`src/rtl/rim_solver_param_if.sv`:
```
// -----------------------------------------------------------------------------
// rim_solver_param_if
// Streaming bus between the maze source, the solver and the path consumer.
//   in_valid  : maze row valid (source -> solver)
//   maze[N]   : one maze row, bit c = column c, 1 = open
//   out_valid : path cell valid, or failure pulse (solver -> consumer)
//   out_row   : path cell row    (W bits)
//   out_col   : path cell column (W bits)
//   out_fail  : qualifies out_valid, no path exists
//   busy      : solver is not idle
// master = source/consumer side, slave = solver side.
// -----------------------------------------------------------------------------
interface rim_solver_param_if #(
   parameter int N = 8
) ();
   localparam int W = $clog2(N);

   logic         in_valid;
   logic [N-1:0] maze;
   logic         out_valid;
   logic [W-1:0] out_row;
   logic [W-1:0] out_col;
   logic         out_fail;
   logic         busy;

   modport master (
      output in_valid, maze,
      input  out_valid, out_row, out_col, out_fail, busy
   );

   modport slave (
      input  in_valid, maze,
      output out_valid, out_row, out_col, out_fail, busy
   );
endinterface

```
`src/rtl/rim_solver_param.sv`:
```
// -----------------------------------------------------------------------------
// rim_solver_param
// Loads an N x N binary maze one row per in_valid cycle, searches a down/right
// path from (0,0) to (N-1,N-1) with a depth-first stack (down preferred), then
// streams the 2N-1 path cells or emits a single failure pulse.
// Ports:
//   clk   : clock, rising edge
//   rst_n : asynchronous active-low reset
//   bus   : rim_solver_param_if.slave (in_valid, maze, out_valid, out_row,
//           out_col, out_fail, busy); all outputs are registered.
// -----------------------------------------------------------------------------
module rim_solver_param #(
   parameter int N = 8
) (
   input  logic              clk,
   input  logic              rst_n,
   rim_solver_param_if.slave bus
);
   localparam int W           = $clog2(N);
   localparam int PATH_LEN    = 2*N - 1;
   localparam int STACK_DEPTH = 2*N - 2;
   localparam int IW          = $clog2(2*N);
   localparam logic [W-1:0]  LAST = W'(N - 1);
   localparam logic [IW-1:0] PLEN = IW'(PATH_LEN);

   typedef enum logic [2:0] {S_IDLE, S_LOAD, S_SOLVE, S_OUTPUT, S_FAIL} state_t;

   typedef struct packed {
      logic [W-1:0]  r;
      logic [W-1:0]  c;
      logic [IW-1:0] idx;
   } entry_t;

   state_t        state_q, state_d;
   logic [W-1:0]  row_cnt_q, row_cnt_d;
   logic [W-1:0]  r_q, r_d, c_q, c_d;
   logic [IW-1:0] idx_q, idx_d;
   logic [IW-1:0] sp_q, sp_d;
   logic [IW-1:0] oidx_q, oidx_d;
   logic          first_q, first_d;
   logic          out_valid_q, out_valid_d;
   logic          out_fail_q, out_fail_d;
   logic [W-1:0]  out_row_q, out_row_d;
   logic [W-1:0]  out_col_q, out_col_d;
   logic          busy_q, busy_d;

   logic [N-1:0]   grid_q  [N];
   logic [N-1:0]   grid_d  [N];
   logic [2*W-1:0] path_q  [PATH_LEN];
   logic [2*W-1:0] path_d  [PATH_LEN];
   entry_t         stack_q [STACK_DEPTH];
   entry_t         stack_d [STACK_DEPTH];

   logic   d_ok, r_ok, blocked;
   entry_t push_e, top_e;

   always_comb begin
      state_d     = state_q;
      row_cnt_d   = row_cnt_q;
      r_d         = r_q;
      c_d         = c_q;
      idx_d       = idx_q;
      sp_d        = sp_q;
      oidx_d      = oidx_q;
      first_d     = first_q;
      out_valid_d = 1'b0;
      out_fail_d  = 1'b0;
      out_row_d   = '0;
      out_col_d   = '0;
      grid_d      = grid_q;
      path_d      = path_q;
      stack_d     = stack_q;
      d_ok        = 1'b0;
      r_ok        = 1'b0;
      blocked     = 1'b0;
      push_e      = '0;
      top_e       = '0;

      // A row outside LOAD always starts a fresh load: from IDLE this is the
      // normal start, from SOLVE/OUTPUT/FAIL it aborts the current maze.
      if (bus.in_valid && (state_q != S_LOAD)) begin
         grid_d[0] = bus.maze;
         row_cnt_d = W'(1);
         sp_d      = '0;
         state_d   = S_LOAD;
      end else begin
         case (state_q)
            S_IDLE: ;
            S_LOAD: begin
               if (bus.in_valid) begin
                  grid_d[row_cnt_q] = bus.maze;
                  if (row_cnt_q == LAST) begin
                     state_d   = S_SOLVE;
                     row_cnt_d = '0;
                     r_d       = '0;
                     c_d       = '0;
                     idx_d     = '0;
                     sp_d      = '0;
                     first_d   = 1'b1;
                  end else begin
                     row_cnt_d = row_cnt_q + 1'b1;
                  end
               end
            end
            S_SOLVE: begin
               // Visited cells become walls so no cell is entered twice.
               grid_d[r_q][c_q] = 1'b0;
               d_ok    = (r_q != LAST) && grid_q[r_q + 1'b1][c_q];
               r_ok    = (c_q != LAST) && grid_q[r_q][c_q + 1'b1];
               // Only the start cell is checked for being a wall itself; a
               // restored branch cell is walled by its earlier visit.
               blocked = first_q && !grid_q[0][0];
               first_d = 1'b0;
               if ((r_q == LAST) && (c_q == LAST)) begin
                  path_d[idx_q] = {r_q, c_q};
                  state_d       = S_OUTPUT;
                  out_valid_d   = 1'b1;
                  {out_row_d, out_col_d} = path_q[0];
                  oidx_d        = IW'(1);
               end else if ((d_ok || r_ok) && !blocked) begin
                  path_d[idx_q] = {r_q, c_q};
                  idx_d         = idx_q + 1'b1;
                  if (d_ok && r_ok) begin
                     push_e.r       = r_q;
                     push_e.c       = c_q;
                     push_e.idx     = idx_q;
                     stack_d[sp_q]  = push_e;
                     sp_d           = sp_q + 1'b1;
                  end
                  if (d_ok) begin
                     r_d = r_q + 1'b1;
                  end else begin
                     c_d = c_q + 1'b1;
                  end
               end else if (sp_q != '0) begin
                  top_e = stack_q[sp_q - 1'b1];
                  r_d   = top_e.r;
                  c_d   = top_e.c;
                  idx_d = top_e.idx;
                  sp_d  = sp_q - 1'b1;
               end else begin
                  state_d     = S_FAIL;
                  out_valid_d = 1'b1;
                  out_fail_d  = 1'b1;
               end
            end
            S_OUTPUT: begin
               if (oidx_q == PLEN) begin
                  state_d = S_IDLE;
               end else begin
                  out_valid_d = 1'b1;
                  {out_row_d, out_col_d} = path_q[oidx_q];
                  oidx_d = oidx_q + 1'b1;
               end
            end
            S_FAIL:  state_d = S_IDLE;
            default: state_d = S_IDLE;
         endcase
      end

      busy_d = (state_d != S_IDLE);
   end

   always_ff @(posedge clk or negedge rst_n) begin
      if (!rst_n) begin
         state_q     <= S_IDLE;
         row_cnt_q   <= '0;
         r_q         <= '0;
         c_q         <= '0;
         idx_q       <= '0;
         sp_q        <= '0;
         oidx_q      <= '0;
         first_q     <= 1'b0;
         out_valid_q <= 1'b0;
         out_fail_q  <= 1'b0;
         out_row_q   <= '0;
         out_col_q   <= '0;
         busy_q      <= 1'b0;
      end else begin
         state_q     <= state_d;
         row_cnt_q   <= row_cnt_d;
         r_q         <= r_d;
         c_q         <= c_d;
         idx_q       <= idx_d;
         sp_q        <= sp_d;
         oidx_q      <= oidx_d;
         first_q     <= first_d;
         out_valid_q <= out_valid_d;
         out_fail_q  <= out_fail_d;
         out_row_q   <= out_row_d;
         out_col_q   <= out_col_d;
         busy_q      <= busy_d;
      end
   end

   // Maze, path and stack storage carry no reset; the stack pointer alone
   // defines which stack entries are live.
   always_ff @(posedge clk) begin
      grid_q  <= grid_d;
      path_q  <= path_d;
      stack_q <= stack_d;
   end

   assign bus.out_valid = out_valid_q;
   assign bus.out_fail  = out_fail_q;
   assign bus.out_row   = out_row_q;
   assign bus.out_col   = out_col_q;
   assign bus.busy      = busy_q;
endmodule

```
`src/flat_wrapper.sv`:
```
// flat-port wrapper written by rule: the top's interface ports become plain ports
module rim_solver_param_flat 
#(
   parameter int N = 8
)
  (clk, rst_n, bus_in_valid, bus_maze, bus_out_valid, bus_out_row, bus_out_col, bus_out_fail, bus_busy);
  rim_solver_param_if #(.N(N)) bus_i ();
  input  logic clk;
  input  logic rst_n;
  input wire logic [$bits(bus_i.in_valid)-1:0] bus_in_valid;
  input wire logic [$bits(bus_i.maze)-1:0] bus_maze;
  output wire logic [$bits(bus_i.out_valid)-1:0] bus_out_valid;
  output wire logic [$bits(bus_i.out_row)-1:0] bus_out_row;
  output wire logic [$bits(bus_i.out_col)-1:0] bus_out_col;
  output wire logic [$bits(bus_i.out_fail)-1:0] bus_out_fail;
  output wire logic [$bits(bus_i.busy)-1:0] bus_busy;
  assign bus_i.in_valid = bus_in_valid;
  assign bus_i.maze = bus_maze;
  assign bus_out_valid = bus_i.out_valid;
  assign bus_out_row = bus_i.out_row;
  assign bus_out_col = bus_i.out_col;
  assign bus_out_fail = bus_i.out_fail;
  assign bus_busy = bus_i.busy;
  rim_solver_param #(.N(N)) u_core (.clk(clk), .rst_n(rst_n), .bus(bus_i));
endmodule
```
`config.mk`:
```
export PLATFORM = ihp-sg13g2
export DESIGN_NAME = rim_solver_param_flat
export DESIGN_NICKNAME = d
export VERILOG_FILES = /design/src/rtl/rim_solver_param_if.sv /design/src/rtl/rim_solver_param.sv /design/src/flat_wrapper.sv
export SDC_FILE = /design/constraint.sdc
export NUM_CORES = 1
export LEC_CHECK = 0
export ABC_CLOCK_PERIOD_IN_PS = 2550
export BUFFER_PORTS_ARGS = -buffer_cell sg13g2_buf_2
export CAP_MARGIN = 20
export CORE_MARGIN = 18
export CORE_UTILIZATION = 44
export CTS_BUF_LIST = sg13g2_buf_8
export DETAILED_ROUTE_END_ITERATION = 6
export PLACE_DENSITY_LB_ADDON = 0.08
export RECOVER_POWER = 100
export SETUP_SLACK_MARGIN = 0.05
export SYNTH_ARGS = -nofsm -noshare
export SYNTH_HDL_FRONTEND = slang
export SYNTH_SLANG_ARGS = --single-unit
```
`constraint.sdc`:
```
create_clock -name clk -period 2.55 [get_ports clk]
set_input_delay 0.255 -clock clk [delete_from_list [all_inputs] [get_ports clk]]
set_output_delay 0.255 -clock clk [all_outputs]
set_load 0.05 [all_outputs]
```
Word level (Yosys, flattened, before mapping) --
Cells that the tools add are included.
Storage, ports and cells: word-level logic and storage cells 261, register bits 328
Operators by class: $lt $le $gt $ge 14, multiplexer cells 93, reduce and logical (&&, ||, !) cells 35, eq/ne operators 23, add/sub/neg operators 7, bitwise gates (word level) 11
Operators with widths (number):
- $mux 90 | 2
- $bwmux 140 | 1
- $pmux 64 s2 | 1
- $bwmux 90 | 1
- $mux 3 | 27
- $and 64x64->64 | 1
- $bwmux 64 | 1
- $mux 64 | 1
- $not 64->64 | 1
- $mux 8 | 7
- $bmux 8 s3 | 2
- $demux 8 s3 | 2
- $mux 4 | 12
- $bmux 10 s4 | 1
- $demux 10 s4 | 1
- $mux 10 | 3
- $bmux 6 s4 | 1
- $demux 6 s4 | 1
- $pmux 3 s2 | 4
- $pmux 4 s2 | 3
- $ge 5x5->1 const B | 4
- $not 4->5 | 4
- $mux 6 | 3
- $reduce_and 7->1 | 2
- 38 further kinds | 97

Depth between registers and ports, before layout --
Gate-level depths: netlist of the first run.
depth in word-level cells 15, mapped depth 16, depth with buffers taken out 9

Worst setup path after synthesis of the first run --
Ideal clock, no wire load.
path kind reg2reg, from register u_core.r_q[0], to register u_core.path_q[21] in the netlist's numbering, buffers on the path 6, arrival time 1799 ps, path slack 629 ps, cell stages (with the launch flop) 16, clock period less this slack 1921 ps, setup time 122 ps, cell sequence dfrbpq_1 -> buf_16 -> buf_16 -> mux4_1 -> a22oi_1 -> nand3_1 -> nand3_1 -> or4_1 -> buf_2 -> o21ai_1 -> buf_2 -> a21oi_2 -> buf_8 -> nor4_2 -> buf_4 -> mux2_1
On the way: word-level cells in the longest chain between the ends 12, elaborated cells between the ends (all ways) 25
RTL lines:
- from (decl) | RTL line rim_solver_param.sv:36 | logic [W-1:0] r_q, r_d, c_q, c_d;
- from (signal assigned) | RTL line rim_solver_param.sv:182 | r_q <= r_d;
- $add 3x1->3 | RTL line rim_solver_param.sv:108 | d_ok = (r_q != LAST) && grid_q[r_q + 1'b1][c_q];
- $not 3->4 (not written as such) | RTL line rim_solver_param.sv:108
- $bmux 8 s3 | RTL line rim_solver_param.sv:108
- $mux 8 (not written as such) (2 in series) | RTL line rim_solver_param.sv:108
- $bmux 1 s3 | RTL line rim_solver_param.sv:108
- $mux 1 (not written as such) | RTL line rim_solver_param.sv:108
- $logic_and 1x1->1 | RTL line rim_solver_param.sv:108
- $logic_or 1x1->1 | RTL line rim_solver_param.sv:120 | end else if ((d_ok || r_ok) && !blocked) begin
- $logic_and 1x1->1 | RTL line rim_solver_param.sv:120
- $reduce_bool 2->1 (no line)
- $reduce_and 3->1 (no line)
- to (signal assigned) | RTL line rim_solver_param.sv:200 | path_q <= path_d;
- to (decl) | RTL line rim_solver_param.sv:49 | logic [2*W-1:0] path_q [PATH_LEN];
Parallel ways exist; a longest one is shown, timed or not. The select of a mux whose other input is x is not followed. A chain may end at the register's enable or synchronous reset.

Final worst setup path of the first run --
from register u_core.r_q[0], to register u_core.path_q[45] in the netlist's numbering
Same word-level chain as after synthesis.

==> metrics.cfg, run 1 <==
[outcome]
outcome=finished clean

[die]
start_util_pct=44.6
die-height_um=308
io_pins=20
dieArea_um2=94900
rows=71
taps=0
core_region_area_um2=72900
die_x_um=308

[min_path]
whs_path_depth=2
hp-start=bus_in_valid
hold-path-endpoint=u_core.row_cnt_q[2]
hold_path_class=in2reg

[yosys]
synth.avg_cell_area_um2=20.4
ys_warn_count=1
syn_inst=1592
yosysSeqAreaShare_pct=49.2
ys.flop_type=dfrbpq_1
synth_top_area_share_pct=49.2
synth_cell_types=40
synth_area_leaders=dfrbpq_1 (49%), mux2_1 (14%), mux4_1 (8.4%)
synthesis.area_um2=32600
yosysTopAreaCell=dfrbpq_1
synth-seq-cells=327

[grt]
grt_pass1_wl_mm=99.6
grt_usage_pct=9.09
grt_max_degree=9
antenna_found_initial=0
overflow=0
grt_pass1_vias=13500

[clock_tree]
cts_sinks=327
clock_latency_ns=0.32
cts_tree=built
holdBufCountCts=0
clk_pin_slew_ns=0.04
cts-root-buf=buf_8
ctsHtreeMaxLevel=3
clockBufferDepth=3
cts_buffers=51

[timing]
rsz0062_at_grt=false
relSlewSlack_pct=77.1
timing_hold_violations_final=0
worst_slack_ns=0.191
drv_fanout=0
finalSetupTns_ns=0
maxSlewViolCount=0
finClkSkew_ns=0.0186
setup_violations=0
tightest_slew_ns=0.574
period_share_pct=92.5
fmax_mhz=424
min_period_ns=2.36

[route]
first_iter_violations=727
vias=12900
drtPass1Iterations=5
wl_per_cell_um=33.8
ant_nets=0
drt-total-wl_mm=66.1
dr_wl_metal4_mm=1.52
route.metal3.wl_mm=32.1
wl_metal2_mm=32.5
drt-vias-per-instance=6.56
remaining_drc_errors=0

[critical_path]
crit_family=compound AO/OA/AOI/OAI gates
r2r_cells=13
cpPeakStageDelay_ns=0.27
timing.rr.start=u_core.r_q[0]
cp.arrival_ns=2.55
cp-end-kind=register
r2r_end=u_core.path_q[45]
slowest_stage=dfrbpq_1
worstSetupStartpointType=register
cp_num_buf_inv=4
crit_type=reg2reg
cp_max_fo=8
worstPathRequired_ns=2.74
path_cells=buf_4 > buf_1 > mux2_1 > nand2_1 > a22oi_1 > a221oi_1 > a21o_2 > o21ai_1 > a21oi_2 > buf_1 > nor4_1 > buf_2 > mux2_1
rrSetupSlack_ns=0.19

[place]
dp_hpwl_mm=49.7
place_congestion=0.478
dpl_cell_area_um2=34100
portBuffers=19
place_ws_ns=0.127

[run]
max-cap-violations=0

[power_and_ir_drop]
p_switching_mw=4.02
leakage_nw=2510
power_frac_clock_pct=20.3
p_int_mw=10.8
seq_power_share_pct=54.0
ir_drop_mv=15.8
p_per_area_nw_per_um2=418
comb_power_share_pct=25.7
swShare_pct=27.1

[layout]
syn2layout_area_growth_pct=8.89
final_area_um2=35400
utilization_pct=48.6
fin_nets=1962
layout_commonest_cell=dfrbpq_1
drive_above_1_share_pct=5.98
mostFrequentLayoutCells=dfrbpq_1 (327), tiehi (294), mux2_1 (257)
n_antenna_cell=0

-- metal layers --
metal	vias up	GRT usage (%)	share of wire (%)
Metal1	6505	-	-
Metal2	6086	20.8	49
Metal3	256	16.0	49
Metal4	6	0.0538	2.3
Metal5	-	0	0.041
-- what timing repair did --
action / 4_1_cts / 5_1_grt
setup buffers: 0 / 2
setup endpoints to repair: 0 / 175
gates resized for setup: 0 / 10
-- synth_stat cells (5+ instances only) --
library cell,instances
a21o_1,17
buf_1,131
nor3_1,13
nor2_1,61
mux2_1,257
nand3b_1,6
nor2b_1,14
nand4_1,10
a221oi_1,21
nand2_1,61
and2_1,26
inv_1,45
buf_2,26
a21oi_1,102
o21ai_1,165
a22oi_1,85
nand2b_1,18
buf_8,18
and3_1,6
nor4_2,7
and4_1,5
buf_16,6
dfrbpq_1,327
buf_4,30
mux4_1,72
nand3_1,27
-- sequential cells by signal (all words and copies together) (netlist names) --
signal / count
u_core.first_q: 1
u_core.r_q: 3
u_core.bus.busy: 1
u_core.idx_q: 4
u_core.grid_q: 64
u_core.bus.out_row: 3
u_core.stack_q: 140
u_core.row_cnt_q: 3
u_core.sp_q: 4
u_core.state_q: 2
u_core.path_q: 90
u_core.bus.out_valid: 1
u_core.bus.out_col: 3
u_core.oidx_q: 4
u_core.c_q: 3
u_core.bus.out_fail: 1
-- worst reg2reg max path: stages, from the launching register on --
cell,delay [ns]
dfrbpq_1,0.27
buf_4,0.18
buf_1,0.10
mux2_1,0.11
nand2_1,0.06
a22oi_1,0.09
a221oi_1,0.16
a21o_2,0.23
o21ai_1,0.16
a21oi_2,0.16
buf_1,0.14
nor4_1,0.18
buf_2,0.19
mux2_1,0.19
-- worst max-delay path by stage --
| stage | from | endpoint | slack (ns) | depth (start not counted) |
|---|---|---|---|---|
| final | u_core.r_q[0] | u_core.path_q[45] | 0.19 | 13 |
| after global routing | u_core.r_q[0] | u_core.path_q[45] | 0.03 | 13 |
| after CTS | u_core.r_q[0] | u_core.path_q[83] | 0.11 | 12 |
| after detailed placement | u_core.r_q[0] | u_core.path_q[45] | 0.13 | 13 |
| after global placement | u_core.r_q[0] | u_core.path_q[52] | 0.17 | 13 |
| after floorplan | u_core.r_q[0] | u_core.path_q[21] | 0.63 | 15 |
-- power by group through the flow --
| stage | clock, mW | sequential (mW) | combinational, mW |
|---|---|---|---|
| after floorplan | 0 | 7.85 | 3.21 |
| final | 3.01 | 8.00 | 3.80 |
| after detailed placement | 0 | 8.06 | 3.74 |
| after global placement | 0 | 8.07 | 3.72 |
| after global routing | 3.24 | 8.05 | 4.14 |
| after CTS | 3.06 | 7.99 | 3.75 |
-- logic make-up after synthesis --
kind of cell | after synthesis | share of synthesized area [%]
multiplexers | 329 | 22.8
AND/OR/NAND/NOR | 279 | 7.88
AO/OA/AOI/OAI | 394 | 12.1
buffers and inverters | 260 | 7.98
XOR/XNOR | 2 | 0.0892
other | 1 | 0.0223
flip-flops | 327 | 49.2
-- area by class of cell --
type	instances	area, um2
clock buffers	57	1340
repair buffers	224	1750
fillers	4157	37500
multi-input cells	1004	13900
inverters	49	278
flip-flops and latches	327	16000
clock inverters	3	30.8
tie cells	294	2130
-- per-stage QoR --
stage / std cells / total power, mW / hold WS (ns)
2_1_floorplan: 1885 / 11.1 / 0.269
3_3_place_gp: 1896 / 11.8 / 0.283
3_5_place_dp: 1896 / 11.8 / 0.286
4_1_cts: 1956 / 14.8 / 0.132
5_1_grt: 1958 / 15.4 / 0.128
6_report: 1958 / 14.8 / 0.156
No activity file was read; power rests on OpenSTA's default activity.
==> run 2: changes to the inputs <==
--- a/config.mk
+++ b/config.mk
@@ -10,11 +10,11 @@
 export CAP_MARGIN = 20
 export CORE_MARGIN = 18
 export CORE_UTILIZATION = 44
-export CTS_BUF_LIST = sg13g2_buf_8
+export CTS_BUF_LIST = sg13g2_buf_8 sg13g2_buf_16
 export DETAILED_ROUTE_END_ITERATION = 6
 export PLACE_DENSITY_LB_ADDON = 0.08
 export RECOVER_POWER = 100
-export SETUP_SLACK_MARGIN = 0.05
+export SETUP_SLACK_MARGIN = 0.2
 export SYNTH_ARGS = -nofsm -noshare
 export SYNTH_HDL_FRONTEND = slang
 export SYNTH_SLANG_ARGS = --single-unit
==> run 2 against run 1 <==
  * First-iteration DRC count increased by 7.8%
  * Flip-flop and latch count unchanged
  * Sequential share of layout area down 1.5 points
  * Sequential power hardly changed
  * Die area did not move
  * Critical endpoint is now u_core.stack_q[132]
==> metrics.cfg, run 2 (same netlist as run 1, synthesis figures left out) <==
[place]
dp_cells=1896  ; unchanged
place_ws_ns=0.127  ; unchanged
portBuffers=19  ; unchanged
dpl_cell_area_um2=34100  ; unchanged
place_congestion=0.478  ; unchanged
dp_hpwl_mm=49.7  ; unchanged

[grt]
grt_pass1_vias=13500  ; +0.037%
grt_max_degree=9  ; unchanged
grt_pass1_wl_mm=100  ; +0.41%
grt_usage_pct=9.14  ; +0.044 points
antenna_found_initial=0  ; unchanged
overflow=0  ; unchanged

[layout]
finalNonFillerCells=1974  ; +0.82%
utilization_pct=50.3  ; +1.7 points
fin_nets=1979  ; +0.87%
largest_register=u_core.stack_q
fillerInstances=4064  ; -2.2%
largest_reg_flops=140  ; unchanged
layout_commonest_cell=dfrbpq_1
largest_registers=u_core.stack_q x140, u_core.path_q x90, u_core.grid_q x64
n_antenna_cell=0  ; unchanged
drive_above_1_share_pct=6.23  ; +0.26 points
final_area_um2=36700  ; +3.5%
mostFrequentLayoutCells=dfrbpq_1 (326), tiehi (294), mux2_1 (257)
syn2layout_area_growth_pct=12.7

[route]
wl_metal2_mm=33.0  ; +1.5%
wl_per_cell_um=33.7  ; -0.20%
route.metal3.wl_mm=31.9  ; -0.55%
drt-vias-per-instance=6.55  ; -0.28%
first_iter_violations=784  ; +7.8%
remaining_drc_errors=0  ; unchanged
vias=12900  ; +0.54%
drt-total-wl_mm=66.5  ; +0.62%
ant_nets=0  ; unchanged
drtPass1Iterations=5  ; unchanged
dr_wl_metal4_mm=1.62  ; +6.8%

[timing]
finalSetupTns_ns=0  ; unchanged
period_share_pct=90.7  ; -1.8 points
finClkSkew_ns=0.0210  ; +0.00241 ns
fmax_mhz=432  ; +2.0%
min_period_ns=2.31  ; -0.0461 ns
rsz0062_at_grt=true
drv_fanout=0  ; unchanged
maxSlewViolCount=0  ; unchanged
setup_violations=0  ; unchanged
timing_hold_violations_final=0  ; unchanged
relSlewSlack_pct=77.4  ; +0.25 points
tightest_slew_ns=0.568  ; -0.00635 ns
worst_slack_ns=0.237  ; +0.0461 ns

[critical_path]
cp-end-kind=register
cp_num_buf_inv=4  ; unchanged
worstPathRequired_ns=2.76  ; +0.02 ns
crit_type=reg2reg
cp_common_cell=buf_2
crit_family=simple AND/OR/NAND/NOR gates
cp_max_fo=8  ; unchanged
worstSetupStartpointType=register
slowest_stage=and4_1
cp.arrival_ns=2.53  ; -0.02 ns
cpPeakStageDelay_ns=0.30  ; +0.03 ns
path_cells=buf_2 > buf_1 > mux2_1 > nand3_1 > and4_1 > and3_1 > nor4_2 > buf_2 > and4_1 > and2_1 > buf_2 > mux2_1

[clock_tree]
clk_pin_slew_ns=0.03  ; about the same
cts_tree=built
clock_latency_ns=0.35  ; +0.03 ns
holdBufCountCts=0  ; unchanged
cts-root-buf=buf_8
cts_buffers=50  ; -2.0%
cts_sinks=327  ; unchanged
ctsHtreeMaxLevel=3  ; unchanged
clockBufferDepth=3  ; unchanged

[die]
die-height_um=308  ; unchanged
dieArea_um2=94900  ; unchanged
taps=0  ; unchanged
io_pins=20  ; unchanged
start_util_pct=44.6  ; unchanged
core_region_area_um2=72900  ; unchanged
rows=71  ; unchanged
die_x_um=308  ; unchanged

[power_and_ir_drop]
p_per_area_nw_per_um2=449  ; +7.4%
ir_drop_mv=15.9  ; +0.39%
leakage_nw=2470  ; -1.7%

[min_path]
hold_path_class=in2reg

[run]
max-cap-violations=0  ; unchanged

[outcome]
outcome=finished clean

-- run 2: cell count changes in the layout (fill, tap and decap cells not counted), sizes merged --
cell / change
inv: -2
buf: +18
-- run 2: worst paths after layout --
path	from	cells past startpoint	endpoint	slack (ns)
max	u_core.r_q[1]	12	u_core.stack_q[132]	0.24
min	bus_in_valid	2	u_core.row_cnt_q[2]	0.13
max reg2reg	u_core.r_q[1]	12	u_core.stack_q[132]	0.24
min reg2reg	u_core.grid_q[0]	2	u_core.grid_q[0]	0.30
max in group asynchronous	rst_n	3	u_core.sp_q[0]	1.67
min in group asynchronous	rst_n	1	u_core.sp_q[2]	0.36
-- run 2: layout make-up --
| type | count | area [um2] | area share [%] |
|---|---|---|---|
| flip-flops and latches | 327 | 16000 | 43.7 |
| multi-input cells | 1004 | 13900 | 37.9 |
| clock buffers | 57 | 2390 | 6.51 |
| tie cells | 294 | 2130 | 5.81 |
| repair buffers | 242 | 1950 | 5.31 |
| inverters | 49 | 278 | 0.757 |
| clock inverters | 1 | 5.44 | 0.0148 |
-- run 2: what timing repair did --
action,in CTS,in global routing
gates resized for setup,10,28
setup buffers,1,19
cloned,0,0
endpoints found under the setup margin,146,229
pin swaps,1,12
-- run 2: metal layers --
| layer | part of all wire, % | up-vias | GRT usage (%) |
|---|---|---|---|
| Metal1 | - | 6540 | - |
| Metal2 | 50 | 6090 | 20.9 |
| Metal3 | 48 | 286 | 15.9 |
| Metal4 | 2.4 | 6 | 0.184 |
| Metal5 | 0.014 | - | 0 |
-- run 2: where the power goes --
part / total [mW] / internal, mW / switching (mW)
combinational: 3.90 / 1.60 / 2.30
sequential: 8.02 / 7.61 / 0.404
clock: 4.54 / 2.98 / 1.56
-- run 2: metrics by stage --
stage                     power (mW)  hold WS (ns)
after floorplan                 11.1         0.269
after global placement          11.8         0.283
after detailed placement        11.8         0.286
after CTS                       16.4         0.108
after global routing            17.1        0.0983
final                           16.5         0.128
